===== config.mk =====
export PLATFORM = ihp-sg13g2
export DESIGN_NAME = argmax_scorer_flat
export DESIGN_NICKNAME = d
export VERILOG_FILES = /design/src/rtl/argmax_scorer_if.sv /design/src/rtl/argmax_scorer.sv /design/src/flat_wrapper.sv
export SDC_FILE = /design/constraint.sdc
export NUM_CORES = 1
export LEC_CHECK = 0
export BUFFER_PORTS_ARGS = -buffer_cell sg13g2_buf_1
export CORE_ASPECT_RATIO = 0.5
export CORE_MARGIN = 18
export CORE_UTILIZATION = 38
export CTS_BUF_LIST = sg13g2_buf_8
export CTS_CLUSTER_SIZE = 6
export DETAILED_ROUTE_END_ITERATION = 10
export PLACE_DENSITY = 0.65
export SYNTH_ARGS = -nofsm -noshare
export SYNTH_HDL_FRONTEND = slang
export SYNTH_SLANG_ARGS = --single-unit

===== constraint.sdc =====
create_clock -name clk_i -period 2.95 [get_ports clk_i]
set_input_delay 0.295 -clock clk_i [delete_from_list [all_inputs] [get_ports clk_i]]
set_output_delay 0.295 -clock clk_i [all_outputs]
set_load 0.005 [all_outputs]

===== src/rtl/argmax_scorer_if.sv =====
// Score-vector input and argmax-result output handshakes of argmax_scorer.
// The producer/consumer side uses master; the scorer uses slave.
interface argmax_scorer_if #(
  parameter int unsigned NUM_CLASSES = 10,
  parameter int unsigned WORD_SIZE   = 16,
  parameter int unsigned LABEL_WIDTH = 4
);
  logic                              valid_i;
  logic                              ready_o;
  logic [NUM_CLASSES*WORD_SIZE-1:0]  data_i;
  logic [LABEL_WIDTH-1:0]            label_i;
  logic                              valid_o;
  logic                              yumi_i;
  logic [LABEL_WIDTH-1:0]            class_o;
  logic [WORD_SIZE-1:0]              max_o;
  logic                              match_o;

  modport master (
    output valid_i, data_i, label_i, yumi_i,
    input  ready_o, valid_o, class_o, max_o, match_o
  );

  modport slave (
    input  valid_i, data_i, label_i, yumi_i,
    output ready_o, valid_o, class_o, max_o, match_o
  );
endinterface


===== src/rtl/argmax_scorer.sv =====
// Sequential argmax over one latched score vector, checked against the
// expected label, with saturating pass/test counters and a completion flag.
module argmax_scorer #(
  parameter int unsigned NUM_CLASSES = 10,
  parameter int unsigned WORD_SIZE   = 16,
  parameter int unsigned LABEL_WIDTH = 4,
  parameter int unsigned COUNT_WIDTH = 16,
  parameter int unsigned NUM_TESTS   = 10
) (
  input  logic                   clk_i,
  input  logic                   reset_i,
  argmax_scorer_if.slave         bus,
  output logic [COUNT_WIDTH-1:0] pass_count_o,
  output logic [COUNT_WIDTH-1:0] test_count_o,
  output logic                   all_done_o
);

  localparam int unsigned VEC_W = NUM_CLASSES * WORD_SIZE;
  localparam logic [LABEL_WIDTH-1:0] LAST_IDX = LABEL_WIDTH'(NUM_CLASSES - 1);

  typedef enum logic [1:0] {IDLE, SCAN, DONE} state_t;

  state_t                 state_q;
  logic [VEC_W-1:0]       data_q;
  logic [LABEL_WIDTH-1:0] label_q;
  logic [WORD_SIZE-1:0]   best_q;
  logic [LABEL_WIDTH-1:0] best_idx_q;
  logic [LABEL_WIDTH-1:0] idx_q;

  logic [WORD_SIZE-1:0]   cur_score;
  logic                   better;
  logic [WORD_SIZE-1:0]   nxt_best;
  logic [LABEL_WIDTH-1:0] nxt_idx;
  logic [COUNT_WIDTH-1:0] test_nxt;
  logic [COUNT_WIDTH-1:0] pass_nxt;
  logic                   done_nxt;

  // One compare per scan cycle; strict > keeps the lower index on ties.
  always_comb begin
    cur_score = '0;
    for (int unsigned k = 0; k < NUM_CLASSES; k++) begin
      if (idx_q == LABEL_WIDTH'(k)) cur_score = data_q[k*WORD_SIZE +: WORD_SIZE];
    end
    better   = $signed(cur_score) > $signed(best_q);
    nxt_best = better ? cur_score : best_q;
    nxt_idx  = better ? idx_q : best_idx_q;
  end

  // Saturating counter updates and the completion flag for the yumi edge.
  always_comb begin
    test_nxt = (&test_count_o) ? test_count_o : test_count_o + COUNT_WIDTH'(1);
    pass_nxt = (&pass_count_o) ? pass_count_o : pass_count_o + COUNT_WIDTH'(1);
    done_nxt = all_done_o || (test_nxt >= COUNT_WIDTH'(NUM_TESTS));
  end

  always_ff @(posedge clk_i) begin
    if (reset_i) begin
      state_q      <= IDLE;
      data_q       <= '0;
      label_q      <= '0;
      best_q       <= '0;
      best_idx_q   <= '0;
      idx_q        <= '0;
      bus.ready_o  <= 1'b1;
      bus.valid_o  <= 1'b0;
      bus.class_o  <= '0;
      bus.max_o    <= '0;
      bus.match_o  <= 1'b0;
      pass_count_o <= '0;
      test_count_o <= '0;
      all_done_o   <= 1'b0;
    end else begin
      unique case (state_q)
        IDLE: begin
          if (bus.valid_i && bus.ready_o) begin
            data_q      <= bus.data_i;
            label_q     <= bus.label_i;
            best_q      <= bus.data_i[WORD_SIZE-1:0];
            best_idx_q  <= '0;
            idx_q       <= LABEL_WIDTH'(1);
            bus.ready_o <= 1'b0;
            state_q     <= SCAN;
          end
        end
        SCAN: begin
          best_q     <= nxt_best;
          best_idx_q <= nxt_idx;
          idx_q      <= idx_q + LABEL_WIDTH'(1);
          // Result is registered on the edge that processes the last index.
          if (idx_q == LAST_IDX) begin
            bus.valid_o <= 1'b1;
            bus.class_o <= nxt_idx;
            bus.max_o   <= nxt_best;
            bus.match_o <= (nxt_idx == label_q);
            state_q     <= DONE;
          end
        end
        DONE: begin
          if (bus.yumi_i) begin
            bus.valid_o  <= 1'b0;
            test_count_o <= test_nxt;
            if (bus.match_o) pass_count_o <= pass_nxt;
            all_done_o   <= done_nxt;
            bus.ready_o  <= !done_nxt;
            state_q      <= IDLE;
          end
        end
        default: state_q <= IDLE;
      endcase
    end
  end

endmodule


===== src/flat_wrapper.sv =====
// flat-port wrapper written by rule: the top's interface ports become plain ports
module argmax_scorer_flat 
#(
  parameter int unsigned NUM_CLASSES = 10,
  parameter int unsigned WORD_SIZE   = 16,
  parameter int unsigned LABEL_WIDTH = 4,
  parameter int unsigned COUNT_WIDTH = 16,
  parameter int unsigned NUM_TESTS   = 10
)
  (clk_i, reset_i, pass_count_o, test_count_o, all_done_o, bus_valid_i, bus_data_i, bus_label_i, bus_yumi_i, bus_ready_o, bus_valid_o, bus_class_o, bus_max_o, bus_match_o);
  argmax_scorer_if #(.NUM_CLASSES(NUM_CLASSES), .WORD_SIZE(WORD_SIZE), .LABEL_WIDTH(LABEL_WIDTH)) bus_i ();
  input  logic clk_i;
  input  logic reset_i;
  output logic [COUNT_WIDTH-1:0] pass_count_o;
  output logic [COUNT_WIDTH-1:0] test_count_o;
  output logic all_done_o;
  input wire logic [$bits(bus_i.valid_i)-1:0] bus_valid_i;
  input wire logic [$bits(bus_i.data_i)-1:0] bus_data_i;
  input wire logic [$bits(bus_i.label_i)-1:0] bus_label_i;
  input wire logic [$bits(bus_i.yumi_i)-1:0] bus_yumi_i;
  output wire logic [$bits(bus_i.ready_o)-1:0] bus_ready_o;
  output wire logic [$bits(bus_i.valid_o)-1:0] bus_valid_o;
  output wire logic [$bits(bus_i.class_o)-1:0] bus_class_o;
  output wire logic [$bits(bus_i.max_o)-1:0] bus_max_o;
  output wire logic [$bits(bus_i.match_o)-1:0] bus_match_o;
  assign bus_i.valid_i = bus_valid_i;
  assign bus_i.data_i = bus_data_i;
  assign bus_i.label_i = bus_label_i;
  assign bus_i.yumi_i = bus_yumi_i;
  assign bus_ready_o = bus_i.ready_o;
  assign bus_valid_o = bus_i.valid_o;
  assign bus_class_o = bus_i.class_o;
  assign bus_max_o = bus_i.max_o;
  assign bus_match_o = bus_i.match_o;
  argmax_scorer #(.NUM_CLASSES(NUM_CLASSES), .WORD_SIZE(WORD_SIZE), .LABEL_WIDTH(LABEL_WIDTH), .COUNT_WIDTH(COUNT_WIDTH), .NUM_TESTS(NUM_TESTS)) u_core (.clk_i(clk_i), .reset_i(reset_i), .bus(bus_i), .pass_count_o(pass_count_o), .test_count_o(test_count_o), .all_done_o(all_done_o));
endmodule

# Word level (Yosys, flattened, before mapping)
# Cells that the tools add are included.
[op_classes]
addsub = 3
order_cmp = 2
n_eq_ne = 15
mux = 29
n_bitwise = 1
n_reduce_logical = 18
[op_table]
columns = ["operator", "count"]
rows = [
  ["two-way mux 16 bit", 13],
  ["adder 16 x 1 -> 16 bit (second input constant)", 2],
  ["one-hot mux 16 bit (2 select lines)", 1],
  ["AND reduction 16 bit", 2],
  ["== test 4 x 3 -> 1 bit (second input constant)", 4],
  [">= comparator 16 x 4 -> 1 bit (second input constant)", 1],
  ["greater-than comparator 16 bit", 1],
  ["one-hot mux 4 bit (2 select lines)", 2],
  ["two-way mux 4 bit", 3],
  ["AND reduction 3 bit", 3],
  ["== test 4 x 2 -> 1 bit (second input constant)", 2],
  ["== test 4 bit (second input constant)", 2],
  ["AND reduction 2 bit", 4],
  ["two-way mux 2 bit", 3],
  ["one-hot mux 2 bit (3 select lines)", 1],
  ["nonzero test 2 bit", 3],
  ["adder 4 x 1 -> 4 bit (second input constant)", 1],
  ["== test 4 x 1 -> 1 bit (second input constant)", 1],
  ["== test 4 bit", 1],
  ["zero test 4 bit", 1],
  ["two-way mux 1 bit", 4],
  ["!= test 2 x 1 -> 1 bit (second input constant)", 2],
  ["one-hot mux 1 bit (2 select lines)", 2],
  ["AND reduction 4 bit", 1],
  ["other kinds (8)", 8],
]
[word_totals]
register_bits = 246
in_bits = 168
out_inout_bits = 56
elab_cells = 82

# Longest topological paths before layout
# Gate-level depths: netlist (run 1).
[depth]
word_depth = 14
ltp_mapped = 18
depth_no_buf = 12

# Worst setup path after synthesis (run 1)
# OpenSTA, ideal clock, no wires.
[synth_path]
kind = "reg2reg"
start = "reg u_core.idx_q[0]"
end = "reg u_core.best_q[12]"
setup_time_ns = 0.119
t_arrival_ns = 1.929
required_time_ns = 2.831
path_slack_ns = 0.902
path_stages_with_launch = 17
path_buffers = 5
period_less_slack_ns = 2.048
path_cell_list = "dfrbpq_1 buf_8 buf_8 buf_8 mux2_1 a221oi_1 a21o_1 nand4_1 nor4_1 a221oi_1 a21o_1 a21oi_2 buf_8 o21ai_1 and2_1 buf_8 a21o_1"
[synth_via]
elab_chain_cells = 14
elab_cells_between_ends = 23
classes_between = "order compare (1); eq/ne (9); mux (12); reduce/logical (1)"
[synth_lines]
columns = ["element", "line", "rtl"]
rows = [
  ["start: declaration", "argmax_scorer.sv:28", "logic [LABEL_WIDTH-1:0] idx_q;"],
  ["start signal: assignment", "argmax_scorer.sv:88", "idx_q <= idx_q + LABEL_WIDTH'(1);"],
  ["zero test 4 bit", "argmax_scorer.sv:42", "if (idx_q == LABEL_WIDTH'(k)) cur_score = data_q[k*WORD_SIZE +: WORD_SIZE];"],
  ["two-way mux 16 bit (9 in series)", "argmax_scorer.sv:42", ""],
  ["two-way mux 16 bit *", "argmax_scorer.sv:42", ""],
  ["greater-than comparator 16 bit", "argmax_scorer.sv:44", "better = $signed(cur_score) > $signed(best_q);"],
  ["two-way mux 16 bit *", "argmax_scorer.sv:45", "nxt_best = better ? cur_score : best_q;"],
  ["one-hot mux 16 bit (2 select lines) *", "argmax_scorer.sv:73", "unique case (state_q)"],
  ["end signal: assignment", "argmax_scorer.sv:78", "best_q <= bus.data_i[WORD_SIZE-1:0];"],
  ["end signal: assignment", "argmax_scorer.sv:86", "best_q <= nxt_best;"],
  ["end: declaration", "argmax_scorer.sv:26", "logic [WORD_SIZE-1:0] best_q;"],
]
# Mark *: on every way between the ends. The rest lies on a longest branch, timed or not.
# A chain may end at the register's enable or synchronous reset.

# Final worst setup path (run 1)
[layout_path]
start = "reg u_core.idx_q[0]"
end = "reg u_core.bus.match_o (netlist name)"
[layout_via]
elab_chain_cells = 14
elab_cells_between_ends = 24
classes_between = "order compare (1); eq/ne (10); mux (11); reduce/logical (2)"
[layout_lines]
columns = ["element", "line", "rtl"]
rows = [
  ["zero test 4 bit", "argmax_scorer.sv:42", ""],
  ["two-way mux 16 bit (10 in series)", "argmax_scorer.sv:42", ""],
  ["greater-than comparator 16 bit", "argmax_scorer.sv:44", ""],
  ["two-way mux 4 bit", "argmax_scorer.sv:46", "nxt_idx = better ? idx_q : best_idx_q;"],
  ["== test 4 bit", "argmax_scorer.sv:94", "bus.match_o <= (nxt_idx == label_q);"],
]
# Parallel ways exist; a longest one is shown, timed or not.

==> out/results.tsv, run 1 <==
metric	value	unit
outcome	finished clean	
critical path class	flop to flop	
Die H	213	µm
Hold Buf Count CTS	0	
RSZ-0062 raised after global routing	false	
final setup fails	0	
maximum vdd drop	7.12	mV
Syn Inst Count	1509	
post-synthesis average cell area	15.8	µm²
Max Clk Rate	364	MHz
Initial Utilization	0.388	
# IOs	224	
post-route ant nets	0	
Core ar.	61600	µm²
tapcell count	0	
Die W	391	µm
Largest stage delay, worst path	310	ps
vias in the first global route	12000	
Post-CTS Resized	0	
routed len/inst	28.4	µm
Global Route Usage Sum	0.0909	
Core Util, Final	0.463	
ant diodes	0	
fill cell count	3764	
CP max stage cell	a221oi_1	
Worst Path Required	3130	ps
Max clock buf depth	3	
share of post-route cells with drive strength above 1	0.0400	
initial antenna violation count	0	
max-fanout violation count	0	
maxcap violations	0	
post-synth design cell area	23900	µm²
Area contributors post-synth	dfrbpq_1, nand2_1, a21oi_1	
CP Capture Type	flop	
DRC	0	
CTS buffer count	50	
Arr. time, crit path	2920	ps
CTS tree	built	
drt first-iter violations	697	
IO buf count	223	
post-layout min period	2750	ps
via count	11700	
count leader, synth	nand2_1	
Top cell by count, worst path	mux2_1	
CP max FO	8	
final WL	59000	µm
TritonRoute pass-1 iters	7	
Yosys cell types	38	
GP Congestion	0.534	
H-tree levels	3	
worst skew pair latency	310	ps
first-pass GRT wire length	87000	µm
post-synth top area share	0.505	
Most used DFF post-synth	dfrbpq_1	
CP cell instances	buf_2, buf_1, mux2_1, a221oi_1, a21o_1, nand4_1, nor4_1, a221oi_1, a21o_1, a21oi_2, buf_2, mux2_1, mux2_1, o21ai_1	
register bit total from synthesis	246	
grt ovf	0	
final hold vios	0	
clock skew	9.96	ps
P_leak	2170	nW
Final HPWL DP	49500	µm
CP Launch Type	flop	
setup TNS	0	ps
clock sinks	246	
clk root buf	buf_8	
cell taking the most area after synthesis	dfrbpq_1	
die area	83300	µm²
num rows	46	
sequential element share of the synthesized area	0.505	
vias per std cell	5.65	
Slew headroom	0.804	
pin count of the biggest net entering global routing	9	
synth warn	1	
Clock transition at path regs	30	ps
power per cell area	282	nW/µm²
Worst Max-Slew Pin Slew	490	ps
top cells by count, synth	nand2_1, dfrbpq_1, a21oi_1, buf_1, nand3_1	
nets	2237	
pins over their slew limit	0	
fin crit share	0.932	
postcts setup bufs	0	
Area growth, synth to finish	19.5	%
Min-Delay Path Class	primary input to flop	
## worst max-delay path, delay by kind of cell, from the launching register on
family	cells	cell delay [ps]
AO/OA/AOI/OAI	6	970
buffers and inverters	3	580
multiplexers	3	530
AND/OR/NAND/NOR	2	340
flip-flops	1	210
## power breakdown
group | switching [mW] | total (mW) | internal, mW
clock | 0.934 | 2.35 | 1.42
combinational | 0.530 | 0.868 | 0.338
sequential | 0.0889 | 4.81 | 4.72
## layer usage
metal / track usage / up-vias / routed length [µm]
Metal5: 0 / - / 84
Metal4: 0.00150 / 8 / 1760
Metal3: 0.147 / 259 / 25700
Metal2: 0.224 / 5263 / 31500
Metal1: - / 6178 / -
## layout by cell type, fill, tap and decap left out, types with 30 or more instances in the layout
cell / synthesis / final
a21oi_1: 215 / 215
a22oi_1: 31 / 31
buf_1: 82 / 369
buf_8: 16 / 58
dfrbpq_1: 246 / 246
inv_1: 30 / 30
mux2_1: 56 / 56
nand2_1: 396 / 396
nand3_1: 70 / 70
nor2_1: 62 / 62
o21ai_1: 60 / 60
tiehi: 1 / 246
## path summary, 6_finish.rpt
kind                                     startpoint                  end  slack (ps)  depth (start not counted)
worst min register to register  u_core.bus.max_o[7]  u_core.bus.max_o[7]         280                          2
worst max-delay path                u_core.idx_q[0]   u_core.bus.match_o         200                         14
worst min-delay path                bus_data_i[152]   u_core.data_q[152]         160                          3
worst max register to register      u_core.idx_q[0]   u_core.bus.match_o         200                         14
## final cells by class
type | count | area, µm² | share of cell area
clock buffers | 57 | 1340 | 0.0471
inverters | 32 | 178 | 0.00623
multi-input cells | 1109 | 10300 | 0.362
flip-flops and latches | 246 | 12100 | 0.422
tie cells | 246 | 1790 | 0.0626
repair buffers | 384 | 2830 | 0.0993
## stage by stage
stage                     cells  total power [mW]  cell area, µm²  hold WS (ps)  setup slack [ps]
final                      2074              8.03           28500           159               201
after global routing       2074              8.29           28500          92.9              8.17
after CTS                  2074              8.05           28500           120               289
after detailed placement   2017              5.71           27200           282               301
after global placement     2017              5.70           27200           276               356
after floorplan            1754              5.45           25700           274               902
## sequential cells by signal, summed over array words and instances (netlist names)
name	flops
u_core.bus.valid_o	1
u_core.bus.ready_o	1
u_core.bus.class_o	4
u_core.state_q	2
u_core.all_done_o	1
u_core.bus.match_o	1
u_core.best_idx_q	4
u_core.bus.max_o	16
u_core.label_q	4
u_core.test_count_o	16
u_core.data_q	160
u_core.pass_count_o	16
u_core.best_q	16
u_core.idx_q	4
## cell families after synthesis
family | after synthesis | synth area share
AO/OA/AOI/OAI | 342 | 0.139
XOR/XNOR | 26 | 0.0158
buffers and inverters | 153 | 0.0620
flip-flops | 246 | 0.505
multiplexers | 57 | 0.0441
other | 1 | 0.000304
AND/OR/NAND/NOR | 684 | 0.234
Power figures use the tool's default switching activity.
==> run 2: changes to the inputs <==
- CTS_BUF_LIST: sg13g2_buf_8 -> default
==> run 2 against run 1 <==
Hold slack better by 27 ps. Clock-buffer cell count stayed put. Setup slack better by 46 ps. Cell count stayed put. Via count hardly changed. Critical path depth is 1 higher. Combinational power hardly changed. Die area stayed put. Clock power is 69% higher. Final area is 4.4% higher. Largest power group unchanged.
==> out/results.tsv, run 2 (same netlist as run 1, synthesis figures left out) <==
metric	value	unit	change
CP delay by family, top	simple AND/OR/NAND/NOR gates		
Largest Register	u_core.data_q		
GP Congestion	0.534		unchanged
post-route ant nets	0		unchanged
TritonRoute pass-1 iters	5		-2
HP Start	bus_data_i[152]		
CTS buffer count	50		unchanged
drt first-iter violations	743		+6.6%
pin count of the biggest net entering global routing	9		unchanged
Pwr Total	9.67	mW	+20%
vias per std cell	5.65		about the same
Initial Utilization	0.388		unchanged
CP cell instances	buf_1, buf_1, mux2_1, nand2b_1, nand3_1, o21ai_1, nand4_1, nor4_2, a221oi_1, a21o_1, a21oi_2, buf_2, mux2_1, mux2_1, o21ai_1		
tapcell count	0		unchanged
final hold vios	0		unchanged
CP Launch Type	flop		
Worst Max-Slew Pin Slew	535	ps	+44.7 ps
Buf/Inv on CP	3		unchanged
Clock transition at path regs	20	ps	about the same
Critical R2R Capture	u_core.bus.match_o		
nets	2237		unchanged
Non-Filler Instances	2074		unchanged
Largest stage delay, worst path	210	ps	-100 ps
Final HPWL DP	49500	µm	unchanged
# IOs	224		unchanged
commonest non-fill, non-tap cells in the layout	nand2_1, buf_1, dfrbpq_1, tiehi, a21oi_1		
flop2flop setup slack	250	ps	+50 ps
DRC	0		unchanged
post-layout min period	2700	ps	-45.8 ps
worst hold slack	186	ps	+27.2 ps
initial antenna violation count	0		unchanged
via count	11700		+0.017%
outcome	finished clean		
power per cell area	325	nW/µm²	+15%
final setup fails	0		unchanged
RSZ-0062 raised after global routing	false		
CP Capture Type	flop		
fin crit share	0.916		-0.0155
grt ovf	0		unchanged
H-tree levels	3		unchanged
pins over their slew limit	0		unchanged
CP max FO	8		unchanged
Core ar.	61600	µm²	unchanged
maxcap violations	0		unchanged
setup TNS	0	ps	unchanged
clock skew	4.89	ps	-5.06 ps
max reg flops	160		unchanged
Die H	213	µm	unchanged
CP max stage cell	dfrbpq_1		
critical path class	flop to flop		
die area	83300	µm²	unchanged
final WL	59300	µm	+0.61%
Global Route Usage Sum	0.0916		+0.000793
Arr. time, crit path	2850	ps	-70 ps
Hold EP	u_core.data_q[152]		
clk root buf	buf_16		
worst hold path depth	3		unchanged
maximum vdd drop	3.96	mV	-44%
IO buf count	223		unchanged
Slew headroom	0.787		-0.0178
CTS tree	built		
vias in the first global route	12100		+0.49%
worst skew pair latency	280	ps	-30 ps
pre-CTS WS	301	ps	unchanged
Area growth, synth to finish	24.7	%	
Max clock buf depth	3		unchanged
first-pass GRT wire length	87700	µm	+0.85%
max-fanout violation count	0		unchanged
placed insts	2017		unchanged
Max Clk Rate	370	MHz	+1.7%
share of post-route cells with drive strength above 1	0.0405		+0.000482
most common cell after layout, fill and taps aside	nand2_1		
Critical R2R Launch	u_core.idx_q[0]		
Min-Delay Path Class	primary input to flop		
clock sinks	246		unchanged
Top cell by count, worst path	mux2_1		
P_leak	2130	nW	-1.5%
Worst Path Required	3100	ps	-30 ps
routed len/inst	28.6	µm	+0.61%
Die W	391	µm	unchanged
ant diodes	0		unchanged
num rows	46		unchanged
final worst slack	247	ps	+45.8 ps
fill cell count	3631		-3.5%
R2R depth	15		+1
## run 2: worst reg2reg max path: cells and delay by family (launching register included)
kind,cells,stage delay (ps)
muxes,3,510
AOI/OAI and AO/OA,5,630
DFF,1,210
buffers and inverters,3,580
and+or+nand+nor,4,650
## run 2: where the power goes
| part | total (mW) | switching (mW) | internal, mW |
|---|---|---|---|
| combinational | 0.869 | 0.530 | 0.339 |
| clock | 3.98 | 1.18 | 2.80 |
| sequential | 4.82 | 0.0888 | 4.73 |
## run 2: repair_timing
| item | CTS | global route |
|---|---|---|
| hold buffers | 0 | 0 |
| setup buffers | 0 | 0 |
| endpoints found under the setup margin | 0 | 2 |
| gates resized for setup | 0 | 1 |
## run 2: area by class of cell
type / instances / area (µm²) / share of cell area
clock buffer: 57 / 2590 / 0.0868
inverter: 32 / 178 / 0.00597
multi-input combinational: 1109 / 10300 / 0.347
sequential: 246 / 12100 / 0.405
tie: 246 / 1790 / 0.0600
timing repair buffer: 384 / 2840 / 0.0952
## run 2: how the worst max path moves through the flow
stage,from,end,slack [ps],cells past startpoint
finish,u_core.idx_q[0],u_core.bus.match_o,250,15
global route,u_core.idx_q[0],u_core.best_q[7],20,15
CTS,u_core.idx_q[0],u_core.bus.match_o,290,14
detailed placement,u_core.idx_q[0],u_core.bus.match_o,300,14
global placement,u_core.idx_q[0],u_core.bus.match_o,360,15
floorplan,u_core.idx_q[0],u_core.best_q[12],900,16
## run 2: stage by stage
stage                     utilization  instance area, µm²
after global placement          0.441               27200
after global routing            0.483               29800
final                           0.483               29800
after floorplan                     -               25700
after CTS                       0.483               29800
after detailed placement        0.441               27200
## run 2: metal layers
layer | global-route usage | vias up | routed length, µm
Metal3 | 0.146 | 269 | 25600
Metal4 | 0.000518 | 10 | 1860
Metal2 | 0.229 | 5255 | 31800
Metal1 | - | 6176 | -
Metal5 | 0 | - | 125
==> run 3: changes to the inputs <==
- PLACE_DENSITY: 0.65 -> 0.6
==> run 3 against run 2 <==
Non-clock buffer count rose by 7. Critical path depth rose by 1. Routed wire length rose by 1.2%. Total power barely moved. Sequential share of layout area fell by 0.079 points. Die area did not move. Clock-buffer cell count did not move. Highest routed layer unchanged. Clock power barely moved. Largest cell class unchanged.
==> out/results.tsv, run 3 (same netlist as run 1, synthesis figures left out) <==
metric	value	unit	change
P_leak	2120	nW	-0.52%
commonest non-fill, non-tap cells in the layout	nand2_1, buf_1, dfrbpq_1, tiehi, a21oi_1		
setup TNS	0	ps	unchanged
TritonRoute pass-1 iters	4		-1
vias in the first global route	12100		+0.52%
CTS tree	built		
clock skew	10.5	ps	+5.59 ps
tapcell count	0		unchanged
Core ar.	61600	µm²	unchanged
Global Route Usage Sum	0.0921		+0.000419
num rows	46		unchanged
Pwr Total	9.67	mW	about the same
first-pass GRT wire length	87700	µm	about the same
# IOs	224		unchanged
area of the multi-input gates	10300	µm²	unchanged
Slew headroom	0.775		-0.0120
Worst Max-Slew Pin Slew	565	ps	+30.1 ps
share of post-route cells with drive strength above 1	0.0404		-0.000136
vias per std cell	5.62		-0.52%
Core Util, Final	0.484		+0.000942
Min-Delay Path Class	primary input to flop		
die area	83300	µm²	unchanged
maxcap violations	0		unchanged
CP max FO	8		unchanged
outcome	finished clean		
max reg flops	160		unchanged
drt first-iter violations	556		-25%
Int Power	7.88	mW	about the same
Gate power share	0.091		about the same
most common cell after layout, fill and taps aside	nand2_1		
Metal2 WL	31400	µm	-1.0%
Net Sw Frac	0.186		-0.000356
initial antenna violation count	0		unchanged
flop2flop setup slack	200	ps	-50 ps
final WL	60100	µm	+1.2%
Post-CTS Resized	0		unchanged
clock share of power	0.411		about the same
Largest stage delay, worst path	240	ps	+30 ps
power per cell area	324	nW/µm²	-0.18%
Die H	213	µm	unchanged
RSZ-0062 raised after global routing	false		
Final Instance Area	29800	µm²	+0.20%
Seq pwr share	0.498		about the same
post-layout min period	2750	ps	+49.0 ps
WL Metal4	1330	µm	-28%
fill cell count	3673		+1.2%
Clock transition at path regs	20	ps	about the same
via count	11700		-0.19%
Post-DP Area	27200	µm²	+0.22%
Arr. time, crit path	2900	ps	+50 ps
critical path class	flop to flop		
final hold vios	0		unchanged
Worst Path Required	3100	ps	about the same
fin crit share	0.933		+0.0166
ant diodes	0		unchanged
GP Congestion	0.531		-0.49%
Top cell by count, worst path	buf_1		
post-route ant nets	0		unchanged
final setup fails	0		unchanged
DRC	0		unchanged
Hold Buf Count CTS	0		unchanged
H-tree levels	3		unchanged
IO buf count	223		unchanged
Area growth, synth to finish	24.9	%	
postcts setup bufs	0		unchanged
CP cell instances	buf_1, nor2b_2, nor2b_1, a221oi_1, nand3_1, nand4_1, nor4_1, a221oi_1, a21o_1, a21oi_2, buf_4, buf_1, buf_1, nand2_1, o21ai_1, o21ai_1		
CP Capture Type	flop		
pins over their slew limit	0		unchanged
register area	12100	µm²	unchanged
max-fanout violation count	0		unchanged
sw power	1.80	mW	-0.18%
routed len/inst	28.9	µm	+0.88%
CP Launch Type	flop		
Final HPWL DP	49800	µm	+0.51%
clk root buf	buf_16		
Max Clk Rate	363	MHz	-1.8%
worst skew pair latency	280	ps	about the same
Initial Utilization	0.388		unchanged
Die W	391	µm	unchanged
clock sinks	246		unchanged
Max clock buf depth	3		unchanged
CP max stage cell	nor2b_1		
Largest Register	u_core.data_q		
pin count of the biggest net entering global routing	9		unchanged
CTS buffer count	50		unchanged
routed wl Metal3	27000	µm	+5.7%
grt ovf	0		unchanged
maximum vdd drop	7.87	mV	+99%
nets	2244		+0.31%
Top Layer Used	Metal5		
==> run 3: final cells by class <==
cell class,instances,area share
clock buffers,57,0.0867
inverters,32,0.00596
multi-input cells,1109,0.347
flip-flops and latches,246,0.404
tie cells,246,0.0598
repair buffers,391,0.0970
==> run 3: through the flow <==
step / cells / worst slack, ps / hold slack (ps)
2_1_floorplan: 1754 / 902 / 274
3_3_place_gp: 2024 / 328 / 279
3_5_place_dp: 2024 / 295 / 285
4_1_cts: 2081 / 287 / 146
5_1_grt: 2081 / 56.5 / 147
6_report: 2081 / 198 / 187
==> run 3: worst paths after layout <==
kind         depth (start not counted)             endpoint                start
max                                 16  u_core.bus.max_o[8]      u_core.idx_q[1]
min                                  3    u_core.data_q[77]       bus_data_i[77]
max reg2reg                         16  u_core.bus.max_o[8]      u_core.idx_q[1]
min reg2reg                          2  u_core.bus.max_o[4]  u_core.bus.max_o[4]
==> run 3: critical path, delay by kind of cell, from the launching register on <==
| kind | cells | cell delay [ps] |
|---|---|---|
| flip-flops | 1 | 220 |
| buffers and inverters | 4 | 700 |
| AND/OR/NAND/NOR | 6 | 1010 |
| AO/OA/AOI/OAI | 6 | 710 |
==> run 3: power by group through the flow <==
stage / clock network, mW / registers (mW) / logic [mW]
5_1_grt: 4.14 / 4.83 / 0.970
6_report: 3.98 / 4.82 / 0.877
3_5_place_dp: 0 / 4.85 / 0.861
2_1_floorplan: 0 / 4.80 / 0.646
4_1_cts: 4.01 / 4.82 / 0.866
3_3_place_gp: 0 / 4.85 / 0.858
==> run 3: routing by layer <==
layer | GRT usage | up-vias
Metal1 | - | 6183
Metal3 | 0.154 | 241
Metal5 | 0.000811 | -
Metal4 | 0.000207 | 26
Metal2 | 0.220 | 5238
